[src/rtl/fare_display_ctrl.sv]
`default_nettype none
// ============================================================================
//  Module   : fare_display_ctrl
//  Purpose  : Sequencing controller between the taxi fare counter and a
//             3-digit common-anode 7-segment display. A 10-bit fare is taken
//             over a valid/ready handshake, converted to BCD by a sequential
//             shift-add-3 engine (one bit per cycle), and shown by scanning
//             the shared segment bus across the three digits, with optional
//             leading-zero blanking. Fares above 999 show dashes.
//  Ports    : clk         - clock, all state on rising edge
//             rst         - asynchronous active-high reset
//             fare_in     - fare value, binary 0..1023
//             fare_valid  - fare_in valid, held by source until accepted
//             fare_ready  - high only while idle (can accept)
//             blank_en    - 1 = blank leading zeros (live, not latched)
//             busy        - high while converting or loading
//             seg_n       - segments {g,f,e,d,c,b,a}, active-low
//             dig_n       - digit enables {hundreds,tens,units}, active-low
//  Revision : 1.0 - initial release
// ============================================================================
module fare_display_ctrl #(
  parameter int SCAN_DIV = 50000
) (
  input  logic       clk,
  input  logic       rst,
  input  logic [9:0] fare_in,
  input  logic       fare_valid,
  output logic       fare_ready,
  input  logic       blank_en,
  output logic       busy,
  output logic [6:0] seg_n,
  output logic [2:0] dig_n
);

  localparam int PW = $clog2(SCAN_DIV);
  localparam logic [PW-1:0] c_PRESC_TC = PW'(SCAN_DIV - 1);

  localparam logic [1:0] c_IDLE = 2'd0;
  localparam logic [1:0] c_CONV = 2'd1;
  localparam logic [1:0] c_LOAD = 2'd2;

  localparam logic [6:0] c_SEG_BLANK = 7'b1111111;
  localparam logic [6:0] c_SEG_DASH  = 7'b0111111;

  logic [1:0]    r_state;
  logic [3:0]    r_bitcnt;
  logic [21:0]   r_shift;     // {bcd[11:0], bin[9:0]}
  logic          r_ovf_pend;  // captured fare > 999, applied at load
  logic [3:0]    r_h;
  logic [3:0]    r_t;
  logic [3:0]    r_u;
  logic          r_ovf;
  logic [PW-1:0] r_presc;
  logic [1:0]    r_idx;

  logic [21:0]   w_adj;
  logic [21:0]   w_next;
  logic [3:0]    w_digit;
  logic          w_blank;

  function automatic logic [3:0] add3(input logic [3:0] nib);
    return (nib >= 4'd5) ? nib + 4'd3 : nib;
  endfunction

  function automatic logic [6:0] decode(input logic [3:0] d);
    case (d)
      4'd0:    return 7'b1000000;
      4'd1:    return 7'b1111001;
      4'd2:    return 7'b0100100;
      4'd3:    return 7'b0110000;
      4'd4:    return 7'b0011001;
      4'd5:    return 7'b0010010;
      4'd6:    return 7'b0000010;
      4'd7:    return 7'b1111000;
      4'd8:    return 7'b0000000;
      4'd9:    return 7'b0010000;
      default: return c_SEG_BLANK;
    endcase
  endfunction

  // One shift-add-3 iteration: correct each BCD nibble, then shift left.
  assign w_adj  = {add3(r_shift[21:18]), add3(r_shift[17:14]),
                   add3(r_shift[13:10]), r_shift[9:0]};
  assign w_next = w_adj << 1;

  assign fare_ready = (r_state == c_IDLE);
  assign busy       = (r_state == c_CONV) || (r_state == c_LOAD);

  always_ff @(posedge clk or posedge rst) begin
    if (rst) begin
      r_state    <= c_IDLE;
      r_bitcnt   <= 4'd0;
      r_shift    <= 22'd0;
      r_ovf_pend <= 1'b0;
      r_h        <= 4'd0;
      r_t        <= 4'd0;
      r_u        <= 4'd0;
      r_ovf      <= 1'b0;
    end else begin
      case (r_state)
        c_IDLE: begin
          if (fare_valid) begin
            r_shift    <= {12'd0, fare_in};
            r_ovf_pend <= (fare_in > 10'd999);
            r_bitcnt   <= 4'd0;
            r_state    <= c_CONV;
          end
        end
        c_CONV: begin
          r_shift <= w_next;
          if (r_bitcnt == 4'd9) begin
            r_bitcnt <= 4'd0;
            r_state  <= c_LOAD;
          end else begin
            r_bitcnt <= r_bitcnt + 4'd1;
          end
        end
        c_LOAD: begin
          // All display registers change on the same edge.
          r_h     <= r_shift[21:18];
          r_t     <= r_shift[17:14];
          r_u     <= r_shift[13:10];
          r_ovf   <= r_ovf_pend;
          r_state <= c_IDLE;
        end
        default: r_state <= c_IDLE;
      endcase
    end
  end

  // Digit scan runs continuously, independent of the conversion FSM.
  always_ff @(posedge clk or posedge rst) begin
    if (rst) begin
      r_presc <= '0;
      r_idx   <= 2'd0;
    end else if (r_presc == c_PRESC_TC) begin
      r_presc <= '0;
      r_idx   <= (r_idx == 2'd2) ? 2'd0 : r_idx + 2'd1;
    end else begin
      r_presc <= r_presc + 1'b1;
    end
  end

  assign dig_n = ~(3'b001 << r_idx);

  always_comb begin
    w_digit = r_u;
    w_blank = 1'b0;
    case (r_idx)
      2'd1: begin
        w_digit = r_t;
        w_blank = blank_en && (r_h == 4'd0) && (r_t == 4'd0);
      end
      2'd2: begin
        w_digit = r_h;
        w_blank = blank_en && (r_h == 4'd0);
      end
      default: begin
        w_digit = r_u;
        w_blank = 1'b0;
      end
    endcase
    if (r_ovf)
      seg_n = c_SEG_DASH;
    else if (w_blank)
      seg_n = c_SEG_BLANK;
    else
      seg_n = decode(w_digit);
  end

endmodule
`default_nettype wire
[config.mk]
export PLATFORM = ihp-sg13g2
export DESIGN_NAME = fare_display_ctrl
export DESIGN_NICKNAME = d
export VERILOG_FILES = /design/src/rtl/fare_display_ctrl.sv
export SDC_FILE = /design/constraint.sdc
export NUM_CORES = 1
export LEC_CHECK = 0
export BUFFER_PORTS_ARGS = -buffer_cell sg13g2_buf_2
export CAP_MARGIN = 20
export CELL_PAD_IN_SITES_DETAIL_PLACEMENT = 0
export CELL_PAD_IN_SITES_GLOBAL_PLACEMENT = 1
export CORE_ASPECT_RATIO = 1.75
export CORE_UTILIZATION = 52
export CTS_CLUSTER_DIAMETER = 150
export DETAILED_ROUTE_END_ITERATION = 7
export GPL_ROUTABILITY_DRIVEN = 0
export GPL_TIMING_DRIVEN = 0
export PLACE_DENSITY = 0.91
export SETUP_SLACK_MARGIN = 0.3
export SLEW_MARGIN = 20
export SYNTH_ARGS = -nofsm -noshare
export SYNTH_HDL_FRONTEND = slang
export SYNTH_SLANG_ARGS = --single-unit
[constraint.sdc]
create_clock -name clk -period 2.9 [get_ports clk]
set_input_delay 0.145 -clock clk [delete_from_list [all_inputs] [get_ports clk]]
set_output_delay 0.145 -clock clk [all_outputs]
set_load 0.1 [all_outputs]
# After elaboration in Yosys (flattened, before gate mapping)
# Memories as Yosys holds them, arrays and structs flattened.
# Cells that the tools add are included.
# totals
reg_bits	60
rom_bits	112
inputBits	14
output_inout_bits	12
elab_cells	58
mem_count	1
# op_classes
n_addsub	6
n_lt_le_gt_ge	4
eq_ne	8
shifts	1
n_mux	17
n_bitwise	1
n_reduce_logical	10
# memory_table
name	words	word_bits	read_ports	rd_ports_with_merged_regs	write_ports	line_no	rtl
(name not given)	16	7	1	0	0	66	case (d)
# ops
operator	count
$pmux W22 S2	1
$mux W22	1
$add A16 B1 Y16 const B	1
$eq A16 B16 Y1 const B	1
$mux W16	1
$mux W4	4
$pmux W4 S2	2
$mux W7	2
$ge A4 B3 Y1 const B	3
$gt A10 B10 Y1 const B	1
$add A4 B2 Y4 const B	2
$logic_not A4 Y1	2
$mux W2	3
$reduce_and A2 Y1	3
$add A4 B1 Y4 const B	1
$eq A2 B1 Y1 const B	2
$eq A2 B2 Y1 const B	2
$eq A4 B4 Y1 const B	1
$pmux W2 S2	1
$add A3 B2 Y3 const B	1
$mux W3	1
$not A3 Y3	1
$shl A1 B2 Y3 const A	1
$add A2 B1 Y2 const B	1
7 further kinds	8

# Depth between registers and ports, before layout
# Gate-level depths: netlist of the first run.
# logic_depth
ltp_word	6
mapped_depth	7
ltp_nobuf	6

# Least setup slack after synthesis of the first run
# No wires, ideal clock.
# synth_path
kind	reg2out
start	register r_idx[1]
end	output seg_n[3]
t_arrival_ns	1.881
required_ns	2.755
setup_slack_ns	0.874
path_stages_with_launch	7
n_path_buf	1
path_cell_list	dfrbpq_1 -> buf_8 -> nor2b_1 -> inv_1 -> o21ai_1 -> a21oi_1 -> nand4_1
# synth_between
elab_chain_len	5
word_cells_on_any_way	7
classes_between	2 x eq/ne; 4 x mux; 1 x memory
# synth_lines
item	line_no	rtl
start: declaration	54	logic [1:0] r_idx;
start signal: assignment	138	r_idx <= (r_idx == 2'd2) ? 2'd0 : r_idx + 2'd1;
$eq A2 B2 Y1 / $eq A2 B1 Y1 (equally long branches)	149	case (r_idx)
$pmux W4 S2	149	
$mem_v2 Z16 W7	-	
$mux W7 *	165	else if (w_blank)
$mux W7 *	163	if (r_ovf)
end: declaration	31	output logic [6:0] seg_n,
# Every way passes the cells marked *; elsewhere a longest branch is shown, timed or not.

# Final worst setup path of the first run
# Same ends and word-level chain as after synthesis.

==> out/qor.yml, run 1 <==
muxShareOfSynthArea_pct: 8.99
power_density_nw_per_um2: 508
nets: 409
cts_num_sinks: 60
worstPathRequired_ps: 2760
port_buffers: 25
wl_metal2_um: 5740
layout_common_cells: "60 x dfrbpq_1, 34 x buf_2, 34 x o21ai_1"
cp.arrival_ps: 1950
cts_buffers: 17
synth_comb_area_leader: "simple AND/OR/NAND/NOR gates"
core_area_um2: 10600
ioPinCount: 26
die_w_um: 114
cap_violations: 0
ys_ff_latch: 60
start_util_pct: 53.3
fill_cells: 569
track_usage_pct: 7.21
synth_fp_nets: 341
seq_area_frac_synth_pct: 51.8
grt_max_degree: 17
ant_nets: 0
syn_avg_cell_area_um2: 17.4
antenna_found_initial: 0
die_height_um: 173
clk_latency_ps: 330
drive_gt1_share_pct: 14.4
hold_violations: 0
stdcell_area_um2: 6490
finalMaxSlewViolations: 0
dr.pass1.iters: 4
relSlewSlack_pct: 84.3
metal2_usage_pct: 20.3
wl_metal4_um: 330
worst-setup-path-type: "register to output port"
ys.flop_type: "dfrbpq_1"
grt_pass1_vias: 2481
synth_simple_gate_area_share_pct: 18.1
fin_crit_sh_pct: 72.2
clk_pin_slew_ps: 30
p_leak_nw: 294
root_buffer: "buf_4"
violations: "max-fanout violations"
drt-initial-drc-count: 134
totalWireLength_um: 9530
fin_crit_ps: 2090
endpoint_kind: "output port"
placed_area_um2: 6070
tightestPinTransition_ps: 393
power_mw: 3.29
clock.fmax_ghz: 0.478
via_per_inst: 6.29
setup_viol: 0
grt_pass1_wl_um: 15700
grtUsagemetal4_pct: 0.275
yosysWarnings: 1
metal3_usage_pct: 9.31
synth_cells: 327
grt.busiest_layer: "Metal2"
vdd_drop_max_mv: 2.80
cp_max_fo: 8
regArea_um2: 2940
die_area_um2: 19700
synth-xor-area-share_pct: 4.61
route.detailed.drc: 0
synth.area.top_cells: "dfrbpq_1 52%, mux2_1 8.6%, o21ai_1 5.4%"
yosysTopAreaCellShare_pct: 51.8
skew_ps: 3.30
timing.final.ws_setup_ps: 806
hp-class: "primary input to register"
grt_overflow: 0
netlist_area_um2: 5670
area_delta_synth_final_pct: 14.4
num_vias: 2498
post_cts_resized: 0
pre_cts_slack_ps: 1160
drv_fanout: 1
postCtsSetupBuffers: 0
clk_path_buf_depth: 2
tap_cells: 0
start_kind: "register"
post-dp-hpwl_um: 7040
synth_compound_area_share_pct: 11.9
multiInputGateArea_um2: 2470
hold_buffers: 0
n_antenna_cell: 0
cts_tree: "built"
h-tree-depth: 4
synth_area_leader_cell: "dfrbpq_1"
rsz0062_at_grt: "false"
outcome: "finished with violations"
fp-row-count: 36
finalSetupTns_ps: 0
route.metal3.wl_um: 3450
final_common_cell: "dfrbpq_1"
wl_per_cell_um: 24.0
ys_types: 28
-- where the power goes --
group / switching (mW) / internal [mW]
Sequential: 0.127 / 1.42
Combinational: 0.709 / 0.377
Clock: 0.240 / 0.419
Total: 1.08 / 2.22
-- logic make-up after synthesis --
family | Yosys count
flip-flops | 60
AND/OR/NAND/NOR | 118
buffers and inverters | 33
AO/OA/AOI/OAI | 70
XOR/XNOR | 18
multiplexers | 28
-- sequential cells by signal, summed over array words and instances (netlist names), 2 cells and up --
register  cells
r_t           4
r_state       2
r_h           4
r_idx         2
r_presc      16
r_u           4
r_shift      22
r_bitcnt      4
-- synthesized netlist by cell type, types with 2 or more instances --
library cell   n
nand4_1        7
inv_1         15
nor4_1         3
dfrbpq_1      60
nor2_1        29
nor4_2         2
nand2b_1       3
mux2_1        27
a21o_1         7
o21ai_1       34
a21oi_1       20
nand2_1       31
nand3b_1       2
xor2_1         5
nor2b_1        5
or2_1          2
nor3_1         9
xnor2_1       13
buf_8          2
a22oi_1        9
and2_1        12
buf_1          7
buf_2          9
nand3_1       10
-- worst max-delay path: stages (launching register included) --
cell	delay, ps
dfrbpq_1	230
buf_8	110
buf_1	180
mux2_1	210
mux2_2	150
buf_8	80
buf_1	140
and2_1	100
o21ai_1	80
nand4_1	110
buf_2	230
-- per-layer routing --
layer	up-vias	share of wire, %
Metal4	2	3.5
Metal1	1315	-
Metal2	1118	60
Metal5	-	0.073
Metal3	63	36
-- layout make-up --
class | count | area share [%]
Inverter | 15 | 1.26
Clock buffer | 17 | 6.04
Sequential cell | 60 | 45.3
Multi-Input combinational cell | 234 | 38.1
Clock inverter | 4 | 0.336
Buffer | 18 | 2.77
Timing Repair Buffer | 49 | 6.18
-- through the flow --
| stage | cells | hold WS (ps) | utilization [%] |
|---|---|---|---|
| 6_report | 397 | 26.3 | 60.9 |
| 4_1_cts | 397 | 18.6 | 60.9 |
| 3_3_place_gp | 352 | 272 | 55.4 |
| 2_1_floorplan | 327 | 262 | - |
| 3_5_place_dp | 376 | 276 | 57.1 |
| 5_1_grt | 397 | 13.7 | 60.9 |
-- worst paths after layout --
check                            from           to  slack [ps]  cells past startpoint
max in group asynchronous         rst  r_presc[13]        2130                      5
max reg2reg                r_state[0]  r_shift[17]        1380                      9
min                        fare_in[0]   r_shift[0]          30                      3
min in group asynchronous         rst       r_u[2]         200                      3
min reg2reg                r_shift[7]   r_shift[7]         290                      2
max                          r_idx[1]     seg_n[3]         810                     10
(Power assumes the default switching activity.)
==> run 2, diff against run 1 <==
CORE_UTILIZATION = 48   (was 52)
PLACE_DENSITY = 0.85   (was 0.91)
clock period = 2.2 ns   (was 2.9 ns; I/O delays follow)
==> run 2 against run 1 <==
Critical endpoint unchanged. First-iteration DRC count increased by 40%. Sequential power up 32%. Critical path type unchanged. The run still ends with max-fanout violations unresolved. Clock skew is 2.0 ps higher.
==> out/qor.yml, run 2 (synthesis results as in run 1) <==
top_regs: "r_shift x22, r_presc x16"
wl_metal2_um: 5810
stdcell_area_um2: 6900
antenna_found_initial: 0
start_util_pct: 49.7
clk_path_buf_depth: 2
outcome: "finished with violations"
port_buffers: 25
drt-initial-drc-count: 187
p_leak_nw: 333
wl_per_cell_um: 24.0
crit_chain: "buf_8 > buf_4 > mux2_1 > mux2_2 > buf_8 > buf_2 > and2_1 > o21ai_1 > nand4_1 > buf_8"
num_vias: 2448
track_usage_pct: 6.96
final_common_cell: "dfrbpq_1"
relSlewSlack_pct: 84.3
finalMaxSlewViolations: 0
endpoint_kind: "output port"
hp-class: "primary input to register"
area_delta_synth_final_pct: 21.6
hold_buffers: 0
grt_pass1_vias: 2479
whs_ps: 37.2
rsz0062_at_grt: "false"
nets: 409
start_kind: "register"
clock.fmax_ghz: 0.568
placed_area_um2: 6080
via_per_inst: 6.17
route.metal3.wl_um: 3510
dpl.cell_count: 376
swShare_pct: 29.8
die_height_um: 179
tightestPinTransition_ps: 394
largest_reg_flops: 22
combPwrFrac_pct: 29.5
totalWireLength_um: 9510
wl_metal4_um: 188
fill_cells: 590
worstPathRequired_ps: 2090
cts_num_sinks: 60
p_int_mw: 3.51
hold_violations: 0
tap_cells: 0
route.detailed.drc: 0
fp-row-count: 37
setup_viol: 0
n_antenna_cell: 0
cts_buffers: 17
clk_latency_ps: 290
drive_gt1_share_pct: 15.9
cp_max_fo: 8
finalSetupTns_ps: 0
vdd_drop_max_mv: 7.87
fin_crit_ps: 1760
root_buffer: "buf_8"
crit_path_max_incr_delay_ps: 210
ant_nets: 0
post-dp-hpwl_um: 7150
h-tree-depth: 4
slowest_stage: "dfrbpq_2"
power_density_nw_per_um2: 725
die_w_um: 117
skew_ps: 5.34
dr.pass1.iters: 4
layout_common_cells: "59 x dfrbpq_1, 34 x o21ai_1, 32 x buf_2"
cpMostUsedCell: "buf_8"
cts_tree: "built"
grt_pass1_wl_um: 15800
regMostFlops: "r_shift"
clk_pin_slew_ps: 30
switchingPower_mw: 1.49
cp.arrival_ps: 1650
drv_fanout: 1
postCtsSetupBuffers: 0
violations: "max-fanout violations"
fin_crit_sh_pct: 80.0
die_area_um2: 21000
instances_no_fill: 397
grt_overflow: 0
ioPinCount: 26
clockPowerShare_pct: 29.6
worst-setup-path-type: "register to output port"
fin_util_pct: 60.4
core_area_um2: 11400
grt_max_degree: 17
p_seq_share_pct: 40.9
cap_violations: 0
-- run 2: changes by cell type in the layout (fill, tap and decap cells not counted) --
cell	change
a21oi_1	-1
a21oi_2	+1
buf_1	-3
buf_16	+16
buf_2	-2
buf_4	+3
buf_8	-14
dfrbpq_1	-1
dfrbpq_2	+1
inv_1	-1
inv_2	+1
-- run 2: repair_timing --
item,CTS,global route
gates resized for setup,2,8
pin swaps,0,1
setup endpoints to repair,4,7
-- run 2: worst paths after layout --
kind	start	cells past startpoint	endpoint	slack [ps]
max	r_idx[1]	10	seg_n[3]	440
min	fare_in[2]	3	r_shift[2]	40
max reg2reg	r_state[0]	9	r_shift[21]	730
min reg2reg	r_shift[4]	2	r_shift[4]	280
max in group asynchronous	rst	5	r_presc[0]	1340
min in group asynchronous	rst	3	r_shift[8]	300
-- run 2: metrics by stage --
| step | worst slack [ps] | total power [mW] |
|---|---|---|
| final | 439 | 5.00 |
| after global routing | 330 | 5.22 |
| after CTS | 305 | 4.99 |
| after detailed placement | 506 | 3.48 |
| after global placement | 387 | 3.40 |
| after floorplan | 331 | 3.14 |
-- run 2: layout make-up --
cell class	count	area [um^2]	share of cell area (%)
buffer	18	180	2.60
clock buffer	17	749	10.9
clock inverter	4	21.8	0.316
inverter	15	83.5	1.21
multi-input combinational	234	2480	35.9
sequential	60	2940	42.6
timing repair buffer	49	443	6.42
-- run 2: power by group through the flow --
stage	Combinational [mW]	Sequential (mW)	Clock [mW]
after global placement	1.35	2.05	0
after CTS	1.44	2.05	1.50
final	1.48	2.05	1.48
after detailed placement	1.42	2.06	0
after floorplan	1.13	2.00	0
after global routing	1.60	2.08	1.54
-- run 2: critical path: cells and delay by family, from the launching register on --
kind            cells  cell delay [ps]
flops               1              210
buf+inv             5              530
simple gates        2              220
mux                 2              320
compound gates      1               80
-- run 2: metal layers --
metal	track usage (%)	part of all wire [%]
Metal4	0.0928	2.0
Metal5	0	0
Metal2	20.4	61
Metal3	9.03	37
